[src/rtl/rs_flipflop_bank_if.sv]
// Request/status bundle for rs_flipflop_bank: per-channel set/reset requests and clear in,
// latch state, complement, sticky conflict flags and change pulse out.
interface rs_flipflop_bank_if #(
    parameter int WIDTH = 4
);
    logic [WIDTH-1:0] s;
    logic [WIDTH-1:0] r;
    logic             clr;
    logic [WIDTH-1:0] q;
    logic [WIDTH-1:0] n;
    logic [WIDTH-1:0] conflict;
    logic             chg;

    modport master (output s, r, clr, input q, n, conflict, chg);
    modport slave  (input s, r, clr, output q, n, conflict, chg);
endinterface

[src/rtl/rs_flipflop_bank.sv]
// Bank of WIDTH independent RS latches with selectable s&r priority, sticky conflict flags and a change pulse.
// Define RSBANK_FILTER_EN to qualify every s and r input over FILT consecutive edges before it reaches the latch.
module rs_flipflop_bank #(
    parameter int               WIDTH = 4,
    parameter int               PRIO  = 0,
    parameter logic [WIDTH-1:0] INIT  = '0,
    parameter int               FILT  = 3
) (
    input logic               clk,
    input logic               rst_n,
    rs_flipflop_bank_if.slave bus
);

    if (WIDTH < 1 || WIDTH > 32) begin : g_bad_width
        $error("rs_flipflop_bank: WIDTH must be within 1..32");
    end
    if (PRIO < 0 || PRIO > 3) begin : g_bad_prio
        $error("rs_flipflop_bank: PRIO must be within 0..3");
    end
    if (FILT < 1 || FILT > 15) begin : g_bad_filt
        $error("rs_flipflop_bank: FILT must be within 1..15");
    end

    logic [WIDTH-1:0] s_eff;
    logic [WIDTH-1:0] r_eff;
    logic [WIDTH-1:0] q_reg;
    logic [WIDTH-1:0] q_nxt;
    logic [WIDTH-1:0] conflict_reg;
    logic             chg_reg;

    function automatic logic [WIDTH-1:0] resolve(
        input logic [WIDTH-1:0] q_cur,
        input logic [WIDTH-1:0] set_req,
        input logic [WIDTH-1:0] rst_req
    );
        logic [WIDTH-1:0] q_new;
        q_new = q_cur;
        for (int i = 0; i < WIDTH; i++) begin
            case ({set_req[i], rst_req[i]})
                2'b10:   q_new[i] = 1'b1;
                2'b01:   q_new[i] = 1'b0;
                2'b11: begin
                    case (PRIO)
                        1:       q_new[i] = 1'b1;
                        2:       q_new[i] = 1'b0;
                        3:       q_new[i] = ~q_cur[i];
                        default: q_new[i] = q_cur[i];
                    endcase
                end
                default: q_new[i] = q_cur[i];
            endcase
        end
        return q_new;
    endfunction

`ifdef RSBANK_FILTER_EN
    localparam logic [3:0] FILT_LEN = 4'(FILT);

    logic [WIDTH-1:0]      s_filt;
    logic [WIDTH-1:0]      r_filt;
    logic [WIDTH-1:0]      s_filt_nxt;
    logic [WIDTH-1:0]      r_filt_nxt;
    logic [WIDTH-1:0][3:0] s_cnt;
    logic [WIDTH-1:0][3:0] r_cnt;
    logic [WIDTH-1:0][3:0] s_cnt_nxt;
    logic [WIDTH-1:0][3:0] r_cnt_nxt;

    // Returns {filtered, count}; the count tracks consecutive edges where raw disagrees.
    function automatic logic [4:0] qualify(
        input logic       raw,
        input logic       filt,
        input logic [3:0] cnt
    );
        if (raw == filt)
            return {filt, 4'd0};
        else if (cnt + 4'd1 >= FILT_LEN)
            return {raw, 4'd0};
        else
            return {filt, cnt + 4'd1};
    endfunction

    always_comb begin
        s_filt_nxt = s_filt;
        r_filt_nxt = r_filt;
        s_cnt_nxt  = s_cnt;
        r_cnt_nxt  = r_cnt;
        for (int i = 0; i < WIDTH; i++) begin
            {s_filt_nxt[i], s_cnt_nxt[i]} = qualify(bus.s[i], s_filt[i], s_cnt[i]);
            {r_filt_nxt[i], r_cnt_nxt[i]} = qualify(bus.r[i], r_filt[i], r_cnt[i]);
        end
    end

    always_ff @(posedge clk or negedge rst_n) begin
        if (!rst_n) begin
            s_filt <= '0;
            r_filt <= '0;
            s_cnt  <= '0;
            r_cnt  <= '0;
        end else if (bus.clr) begin
            s_filt <= '0;
            r_filt <= '0;
            s_cnt  <= '0;
            r_cnt  <= '0;
        end else begin
            s_filt <= s_filt_nxt;
            r_filt <= r_filt_nxt;
            s_cnt  <= s_cnt_nxt;
            r_cnt  <= r_cnt_nxt;
        end
    end

    // The latch sees the value qualified on this very edge, so latency is exactly FILT edges.
    assign s_eff = s_filt_nxt;
    assign r_eff = r_filt_nxt;
`else
    assign s_eff = bus.s;
    assign r_eff = bus.r;
`endif

    assign q_nxt = resolve(q_reg, s_eff, r_eff);

    always_ff @(posedge clk or negedge rst_n) begin
        if (!rst_n) begin
            q_reg        <= INIT;
            conflict_reg <= '0;
            chg_reg      <= 1'b0;
        end else if (bus.clr) begin
            q_reg        <= INIT;
            conflict_reg <= '0;
            chg_reg      <= (q_reg != INIT);
        end else begin
            q_reg        <= q_nxt;
            conflict_reg <= conflict_reg | (s_eff & r_eff);
            chg_reg      <= (q_nxt != q_reg);
        end
    end

    assign bus.q        = q_reg;
    assign bus.n        = ~q_reg;
    assign bus.conflict = conflict_reg;
    assign bus.chg      = chg_reg;

endmodule

[src/flat_wrapper.sv]
// flat-port wrapper written by rule: the top's interface ports become plain ports
module rs_flipflop_bank_flat 
#(
    parameter int               WIDTH = 4,
    parameter int               PRIO  = 0,
    parameter logic [WIDTH-1:0] INIT  = '0,
    parameter int               FILT  = 3
)
  (clk, rst_n, bus_s, bus_r, bus_clr, bus_q, bus_n, bus_conflict, bus_chg);
  rs_flipflop_bank_if #(.WIDTH(WIDTH)) bus_i ();
  input logic clk;
  input logic rst_n;
  input wire logic [$bits(bus_i.s)-1:0] bus_s;
  input wire logic [$bits(bus_i.r)-1:0] bus_r;
  input wire logic [$bits(bus_i.clr)-1:0] bus_clr;
  output wire logic [$bits(bus_i.q)-1:0] bus_q;
  output wire logic [$bits(bus_i.n)-1:0] bus_n;
  output wire logic [$bits(bus_i.conflict)-1:0] bus_conflict;
  output wire logic [$bits(bus_i.chg)-1:0] bus_chg;
  assign bus_i.s = bus_s;
  assign bus_i.r = bus_r;
  assign bus_i.clr = bus_clr;
  assign bus_q = bus_i.q;
  assign bus_n = bus_i.n;
  assign bus_conflict = bus_i.conflict;
  assign bus_chg = bus_i.chg;
  rs_flipflop_bank #(.WIDTH(WIDTH), .PRIO(PRIO), .INIT(INIT), .FILT(FILT)) u_core (.clk(clk), .rst_n(rst_n), .bus(bus_i));
endmodule
[config.mk]
export PLATFORM = asap7
export DESIGN_NAME = rs_flipflop_bank_flat
export DESIGN_NICKNAME = d
export VERILOG_FILES = /design/src/rtl/rs_flipflop_bank_if.sv /design/src/rtl/rs_flipflop_bank.sv /design/src/flat_wrapper.sv
export SDC_FILE = /design/constraint.sdc
export NUM_CORES = 1
export LEC_CHECK = 0
export ABC_AREA = 0
export BUFFER_PORTS_ARGS = -buffer_cell BUFx2_ASAP7_75t_R
export CAP_MARGIN = 20
export CORE_ASPECT_RATIO = 1.1
export CORE_MARGIN = 2
export CORE_UTILIZATION = 40
export CORNER = WC
export CTS_CLUSTER_DIAMETER = 40
export CTS_CLUSTER_SIZE = 30
export DETAILED_ROUTE_END_ITERATION = 6
export HOLD_SLACK_MARGIN = 10.0
export PLACE_DENSITY_LB_ADDON = 0.15
export REMOVE_ABC_BUFFERS = 1
export SETUP_SLACK_MARGIN = 15.0
export SYNTH_ARGS = -nofsm -noshare
export SYNTH_HDL_FRONTEND = slang
export SYNTH_SLANG_ARGS = --single-unit
[constraint.sdc]
# times in ps, capacitances in fF
create_clock -name clk -period 680 [get_ports clk]
set_input_delay 34 -clock clk [delete_from_list [all_inputs] [get_ports clk]]
set_output_delay 34 -clock clk [all_outputs]
set_load 10 [all_outputs]
==> run_results.csv, run 1 <==
group,metric,value,unit
die,core_region_area,16.0,um^2
cts,htreeDepth,1,
die,dieArea,67.7,um^2
setup_path,reg2reg_from,"u_core.bus.q[2]",
yosys,synth_cells,55,
status,outcome,"complete, no violations",
pwr,finalPower,31.0,uW
timing,rsz0062_at_grt,"no",
pwr,vdd_drop_max,0.000777,V
route,dr.pass1.iters,2,
setup_path,startpoint,"u_core.bus.q[0]",
setup_path,worst_path_max_delay_cell,"DFFASRHQNx1",
setup_path,path_class,"reg -> out",
cts,clockBufferDepth,2,
placed_design,hpwl,132,um
timing,setup_viol,0,
timing,hold_violations,0,
pwr,power_density,2960,mW/mm^2
placed_design,gp_congestion,0.524,
timing,timing.hold.ws,18.2,ps
grt,grt_max_degree,10,
cts,clkTransAtPathRegs,28,ps
timing,maxSlewHeadroom,73.9,%
flow_run,cap_violations,0,
grt,first_global_vias,593,
route,routed_wl,168,um
timing,fin_setup_tns,0,ps
yosys,ys_seq_elements,9,
timing,fin_crit_sh,43.8,%
finish,regArea,3.41,um^2
timing,maxSlewViolCount,0,
yosys,avgSynthCellArea,0.130,um^2
setup_path,path_buf_inv,2,
route,drt-vias-per-instance,4.79,
cts,cts_root_buffer,"BUFx2",
yosys,synth_cell_types,14,
placed_design,portBuffers,23,
yosys,synth.area.top_cells,"DFFASRHQNx1 48%, AND2x2 9.8%, MAJx2 7.3%",
setup_path,worst_setup_path_end_kind,"output pin",
yosys,synth_top_area_share,47.8,%
finish,n_antenna_cell,0,
die,initial_core_util,44.7,%
cts,insertion_delay,57,ps
route,wl_per_cell,1.38,um
die,io_pins,24,
die,die_h,8.43,um
route,drt_iter0_drc,6,
yosys,synth_top_area_cell,"DFFASRHQNx1",
timing,tightest_slew,83.4,ps
cts,cts_tree,"built",
cts,cts_resized,0,
setup_path,worst_path_largest_cell_delay,114,ps
timing,fin_crit,298,ps
setup_path,arrival,264,ps
setup_path,cp_max_fo,4,
grt,track_usage,3.22,%
setup_path,startpoint_type,"flop",
finish,syn_to_final_growth,46.7,%
cts,cts_setup_buffers,0,
setup_path,cp_data_required_time,646,ps
route,drtAntennaViolNets,0,
finish,finalNetCount,104,
die,rows,15,
yosys,yosysWarnings,1,
route,num_vias,584,
hold_path,hp-class,"in -> async",
timing,fmax,3360,MHz
yosys,synth-seq-area-share,47.8,%
yosys,synth_area,7.14,um^2
cts,cts_made_buffers,3,
pwr,leakage,0.100,uW
cts,holdBufCountCts,2,
grt,overflow,0,
route,drc,0,
grt,grt_pass1_wl,269,um
die,fp.dieW,8.03,um
finish,multiInputGateArea,2.84,um^2
finish,drive_gt1_share,54.3,%
setup_path,cpLargestDelayFamily,"flip-flops",
finish,n_fill_cell,89,
setup_path,cp_cell_sequence,"INVx2, BUFx2",
cts,cts_sinks,9,
timing,clock-skew-final,2.44,ps
[worst min-delay path, delay by kind of cell]
| family | cells | cell delay, ps |
|---|---|---|
| buf+inv | 3 | 85 |
[final timing paths]
kind	to	slack (ps)	cells after the start
setup / recovery	bus_q[0]	382	2
hold / removal	u_core.bus.chg	18	3
setup reg to reg	u_core.bus.chg	402	4
hold reg to reg	u_core.bus.conflict[3]	123	3
max in group asynchronous	u_core.bus.q[2]	639	3
min in group clk	u_core.bus.q[1]	28	3
[layout make-up]
type                            instances  share of cell area, %
Tie cell                                9                   3.76
Tap cell                               30                   8.34
Inverter                               16                   8.07
Timing Repair Buffer                   25                   17.4
Sequential cell                         9                   32.5
Multi-Input combinational cell         29                   27.1
Clock buffer                            4                   2.78
[Yosys cell counts]
cell type and n:
TIEHIx1 1, AND5x1 2, DFFASRHQNx1 9, OR3x1 6, INVx2 4, MAJx2 4, INVx1 9, NAND2x1 2
OA211x2 1, AND2x2 8, AOI21x1 1, OA21x2 1, INVx3 3, AO21x1 4
[logic make-up (layout without fill, tap and decap cells)]
group,count (synthesis),in the layout,share of synthesized area (%)
buf+inv,16,45,11.8
fa+ha+maj,4,4,7.35
compound gates,7,7,9.59
flops,9,9,47.8
other cells,1,9,0.612
simple gates,18,18,22.9
[through the flow]
stage          cells  worst slack, ps  area (um^2)  utilization, %
6_report         122              382         10.5            65.7
5_1_grt          122              371         10.5            65.7
4_1_cts          122              382         10.5            65.7
3_5_place_dp     116              404         10.0            62.9
3_3_place_gp     116              409         10.0            62.9
2_1_floorplan     63              289         7.49               -
[routing by layer]
metal	vias to the layer above	GRT usage (%)	wire [um]
M6	0	0	0
M5	0	2.20	16
M7	-	0	0
M3	33	6.11	74
M4	16	2.01	18
M1	236	-	-
M2	299	5.62	57
[power by group]
part / total, uW / switching [uW] / internal (uW)
sequential: 10.1 / 0.576 / 9.55
clock: 8.95 / 4.32 / 4.62
combinational: 11.9 / 7.79 / 4.07
[cells in the final DEF, fill, tap and decap left out]
cell type / count
TIEHIx1: 9
AOI21x1: 1
INVx1: 9
AND5x1: 2
AO21x1: 4
OA211x2: 1
DFFASRHQNx1: 9
OA21x2: 1
INVx3: 3
OR3x1: 6
AND2x2: 8
MAJx2: 4
BUFx2: 29
NAND2x1: 2
INVx2: 4
No activity file was read; power rests on OpenSTA's default activity.
==> run 2: changes to the inputs <==
Clock period 680 ps to 240 ps, I/O delays scaled along.
==> run 2 against run 1 <==
Against the previous run:
- clock-buffer cell count is the same
- critical endpoint is now u_core.bus.chg
- global-route usage grew 0.16 points
- critical path type is now reg -> reg
- largest cell class is now non-clock buffers
- the flow now finishes with violations (negative setup slack)
- sequential cell count stayed put
- total power rose to 3.2 times the previous value
- die area stayed put
- largest power group unchanged
- non-clock buffer count increased by 15
- worst setup slack worse by 420 ps
==> run_results.csv, run 2 (synthesized netlist as in run 1, its figures left out) <==
group,metric,value,unit
hold_path,hp-class,"in -> reg",
setup_path,reg2reg_from,"u_core.bus.q[0]",
grt,grt_pass1_wl,283,um
finish,final_cell_mix,"22 x BUFx2, 14 x BUFx6f, 9 x DFFASRHQNx1, 9 x TIEHIx1, 8 x AND2x2",
timing,setup_viol,13,
finish,n_antenna_cell,0,
die,die_h,8.43,um
setup_path,path_buf_inv,2,
route,drt-vias-per-instance,4.69,
pwr,leakage,0.175,uW
setup_path,arrival,307,ps
route,wl_m4,22,um
die,initial_core_util,44.7,%
setup_path,cp_data_required_time,272,ps
pwr,finalPower,99.4,uW
finish,drive_gt1_share,64.5,%
setup_path,cp_max_fo,4,
setup_path,worst_path_max_delay_cell,"DFFASRHQNx1",
flow_run,cap_violations,0,
placed_design,portBuffers,23,
route,wl_m2,60,um
finish,utilization,81.4,%
finish,multiInputGateArea,2.84,um^2
setup_path,worst_path_largest_cell_delay,107,ps
die,fp.dieW,8.03,um
setup_path,worst_setup_path_end_kind,"flop",
die,rows,15,
cts,clockBufferDepth,2,
pwr,vdd_drop_max,0.00226,V
route,num_vias,642,
grt,overflow,0,
finish,regArea,3.41,um^2
pwr,p_sw_share,38.7,%
cts,insertion_delay,57,ps
finish,n_fill_cell,86,
timing,tightest_slew,66.6,ps
route,wl_per_cell,1.38,um
placed_design,placed_cell_area,10.5,um^2
timing,clock-skew-final,3.29,ps
grt,track_usage,3.38,%
grt,first_global_vias,631,
pwr,pwr-share-clk,25.6,%
hold_path,hold_depth,3,
route,wl_m3,85,um
placed_design,hpwl,138,um
finish,fin_area,13.0,um^2
timing,hold_violations,0,
finish,layout_commonest_cell,"BUFx2",
pwr,comb_power_share,45.9,%
timing,setup_slack,-35.3,ps
finish,syn_to_final_growth,81.8,%
route,dr.pass1.iters,3,
grt,grt_max_degree,10,
cts,cts_made_buffers,3,
setup_path,worst-r2r-setup-slack,-35,ps
timing,fmax,3630,MHz
cts,cts_root_buffer,"BUFx2",
setup_path,cpLargestDelayFamily,"flip-flops",
hold_path,min_from,"bus_r[1]",
cts,htreeDepth,1,
route,routed_wl,189,um
status,violations,"negative setup slack",
finish,finalNetCount,119,
timing,maxSlewViolCount,0,
cts,clkTransAtPathRegs,28,ps
cts,cts_tree,"built",
status,outcome,"complete, but fails checks",
timing,maxSlewHeadroom,79.2,%
die,dieArea,67.7,um^2
setup_path,cp_cell_sequence,"INVx2, BUFx6f, OR3x1, AND5x1, AOI21x1",
pwr,internal_power,60.8,uW
hold_path,holdPathEnd,"u_core.bus.conflict[1]",
pwr,switchingPower,38.5,uW
setup_path,path_class,"reg -> reg",
die,io_pins,24,
pwr,power_density,7650,mW/mm^2
route,drtAntennaViolNets,0,
timing,fin_crit,275,ps
cts,cts_sinks,9,
setup_path,r2r_end,"u_core.bus.chg",
route,drt_iter0_drc,1,
timing,fin_crit_sh,115,%
setup_path,startpoint_type,"flop",
route,drc,0,
die,core_region_area,16.0,um^2
placed_design,gp_congestion,0.522,
timing,rsz0062_at_grt,"yes",
setup_path,rr_worst_depth,5,
pwr,seqPwrFrac,28.5,%
## run 2: worst max-delay path by stage
stage,start,to,slack (ps),cells past startpoint
after detailed placement,u_core.bus.q[2],u_core.bus.chg,-24,5
final,u_core.bus.q[0],u_core.bus.chg,-35,5
after floorplan,u_core.bus.q[0],u_core.bus.chg,-151,4
after CTS,u_core.bus.q[0],u_core.bus.chg,-34,5
after global routing,u_core.bus.q[0],u_core.bus.chg,-42,5
after global placement,u_core.bus.q[2],u_core.bus.chg,-18,5
## run 2: final cells by class
type                    count  area share [%]
repair buffers             40            32.8
well taps                  30            6.73
tie cells                   9            3.03
multi-input cells          29            21.9
clock buffers               4            2.24
inverters                  16            7.07
flip-flops and latches      9            26.3
## run 2: timing repair
item | in CTS | in global routing
resized for setup | 42 | 9
setup buffers | 4 | 2
pin swaps | 5 | 1
setup endpoints to repair | 18 | 18
hold buffers | 4 | 1
hold endpoints to repair | 17 | 1
## run 2: stage by stage
stage | TNS, ps | hold slack (ps) | cells | setup WS (ps)
detailed placement | -39.8 | 18.3 | 122 | -23.9
finish | -224 | 13.5 | 137 | -35.3
global placement | -30.8 | 18.6 | 122 | -17.6
CTS | -199 | 11.1 | 134 | -34.1
floorplan | -777 | -16.2 | 63 | -151
global route | -321 | 10.9 | 137 | -41.6
## run 2: layer usage
metal | GRT usage, % | share of wire, %
M7 | 0 | 0
M4 | 2.48 | 12
M5 | 2.57 | 11
M6 | 0 | 0
M3 | 6.25 | 45
M2 | 5.52 | 32
## run 2: worst reg2reg max path, delay by kind of cell, from the launching register on
kind,cells,stage delay [ps]
DFF,1,107
and+or+nand+nor,2,74
buffers and inverters,2,52
AOI/OAI and AO/OA,1,17
## run 2: power groups by stage
stage	clock network (uW)	registers [uW]	logic (uW)
6_report	25.5	28.4	45.6
3_3_place_gp	0	28.9	35.3
2_1_floorplan	0	32.5	21.4
5_1_grt	26.9	28.4	47.2
3_5_place_dp	0	28.9	35.3
4_1_cts	25.3	28.1	43.8
==> run 3: changes to the inputs <==
Settings changed: GPL_TIMING_DRIVEN set to 0.
==> run 3 against run 2 <==
Against the previous run:
- the run still ends with negative setup slack unresolved
- sequential cell count unchanged
- clock skew decreased by 0.74 ps
- sequential share of layout area rose by 1.1 points
- hold slack better by 1.1 ps
- combinational power decreased by 6.6%
- via count increased by 2.2%
- design area down 4.0%
- clock power shrank 2%
- critical path depth shrank 1
- routed wire length decreased by 5.3%
- core utilization down 3.3 points
- critical path type unchanged
- largest cell class unchanged
- largest power group unchanged
==> run_results.csv, run 3 (synthesized netlist as in run 1, its figures left out) <==
group,metric,value,unit
cts,cts_tree,"built",
setup_path,cp_cell_sequence,"OR3x1, OA21x2, AND5x1, AOI21x1",
setup_path,worst_path_largest_cell_delay,117,ps
setup_path,worst_setup_path_end_kind,"flop",
setup_path,cp_max_fo,4,
cts,clockBufferDepth,2,
route,dr.pass1.iters,2,
route,num_vias,656,
grt,track_usage,3.60,%
setup_path,cp_data_required_time,269,ps
die,rows,15,
timing,maxSlewViolCount,0,
route,drt_iter0_drc,5,
timing,clock-skew-final,2.55,ps
setup_path,startpoint_type,"flop",
timing,fmax,3590,MHz
finish,multiInputGateArea,2.84,um^2
timing,setup_viol,11,
pwr,comb_power_share,44.1,%
die,dieArea,67.7,um^2
finish,utilization,78.1,%
placed_design,gp_congestion,0.522,
cts,cts_sinks,9,
finish,regArea,3.41,um^2
pwr,switchingPower,37.5,uW
grt,first_global_vias,670,
status,outcome,"complete, but fails checks",
route,routed_wl,179,um
die,fp.dieW,8.03,um
grt,overflow,0,
finish,layout_commonest_cell,"BUFx2",
finish,final_cell_mix,"24 x BUFx2, 12 x BUFx6f, 9 x DFFASRHQNx1, 9 x TIEHIx1, 8 x AND2x2",
setup_path,path_class,"reg -> reg",
placed_design,dpl.cell_count,116,
finish,finalNonFillerCells,135,
setup_path,worst_path_max_delay_cell,"DFFASRHQNx1",
timing,hold_violations,0,
pwr,leakage,0.156,uW
hold_path,hp-class,"in -> reg",
cts,cts_made_buffers,3,
cts,cts_root_buffer,"BUFx2",
timing,setup_slack,-38.8,ps
pwr,p_sw_share,38.8,%
pwr,power_density,7750,mW/mm^2
pwr,vdd_drop_max,0.00228,V
finish,n_fill_cell,82,
timing,fin_crit,279,ps
die,core_region_area,16.0,um^2
route,drt-vias-per-instance,4.86,
finish,finalNetCount,117,
setup_path,arrival,308,ps
pwr,pwr-share-clk,26.0,%
cts,htreeDepth,1,
timing,maxSlewHeadroom,74.4,%
die,initial_core_util,44.7,%
timing,fin_crit_sh,116,%
route,drtAntennaViolNets,0,
route,drc,0,
grt,grt_pass1_wl,306,um
finish,n_antenna_cell,0,
route,wl_per_cell,1.33,um
grt,grt_max_degree,10,
flow_run,cap_violations,0,
status,violations,"negative setup slack",
placed_design,hpwl,137,um
timing,rsz0062_at_grt,"yes",
cts,insertion_delay,57,ps
timing,tightest_slew,81.9,ps
die,io_pins,24,
cts,clkTransAtPathRegs,26,ps
die,die_h,8.43,um
pwr,seqPwrFrac,29.9,%
placed_design,portBuffers,23,
pwr,internal_power,58.9,uW
finish,drive_gt1_share,62.9,%
finish,syn_to_final_growth,74.5,%
run 3: per-stage QoR:
step	setup TNS (ps)	total power, uW	cell area (um^2)	hold WS, ps	worst slack (ps)
2_1_floorplan	-777	53.9	7.49	-16.2	-151
3_5_place_dp	-37.5	62.8	10.0	18.9	-37.5
5_1_grt	-329	100	12.5	12.6	-44.0
6_report	-241	96.6	12.5	14.6	-38.8
3_3_place_gp	-36.2	62.5	10.0	18.0	-36.2
4_1_cts	-229	95.2	12.0	10.2	-39.2
run 3: power groups by stage:
stage / logic, uW / registers, uW / clock network [uW]
after CTS: 41.0 / 28.7 / 25.4
after floorplan: 21.4 / 32.5 / 0
after global routing: 44.3 / 29.0 / 26.9
after detailed placement: 33.5 / 29.3 / 0
final: 42.6 / 28.9 / 25.1
after global placement: 33.2 / 29.3 / 0
run 3: final timing paths:
path / cells past startpoint / slack (ps) / end / start
min in group asynchronous: 4 / 20 / u_core.bus.q[1] / rst_n
worst min register to register: 3 / 128 / u_core.bus.conflict[1] / u_core.bus.conflict[1]
max in group asynchronous: 4 / 197 / u_core.bus.conflict[0] / rst_n
worst max-delay path: 4 / -39 / u_core.bus.chg / u_core.bus.q[2]
worst min-delay path: 3 / 15 / u_core.bus.conflict[1] / bus_r[1]
worst max register to register: 4 / -39 / u_core.bus.chg / u_core.bus.q[2]
run 3: layer usage:
metal	track usage, %	routed length [um]	vias up
M7	0	0	-
M6	0	0	0
M5	2.45	15	0
M4	2.54	24	17
M3	7.05	83	48
M2	5.78	56	329
M1	-	-	262
run 3: layout make-up:
cell class                 count  share of cell area, %
sequential                     9                   27.4
clock buffer                   4                   2.34
inverter                      16                   7.13
timing repair buffer          38                   30.2
tie                            9                   3.16
tap                           30                   7.02
multi-input combinational     29                   22.8
run 3: repair_timing:
action | in CTS | in global routing
hold endpoints to repair | 17 | 2
setup buffers | 7 | 2
pin swaps | 4 | 0
hold buffers | 4 | 2
gates resized for setup | 35 | 5
endpoints found under the setup margin | 18 | 19
run 3: critical path, delay by kind of cell, from the launching register on:
kind | cells | cell delay (ps)
compound gates | 2 | 44
simple gates | 2 | 90
flops | 1 | 117
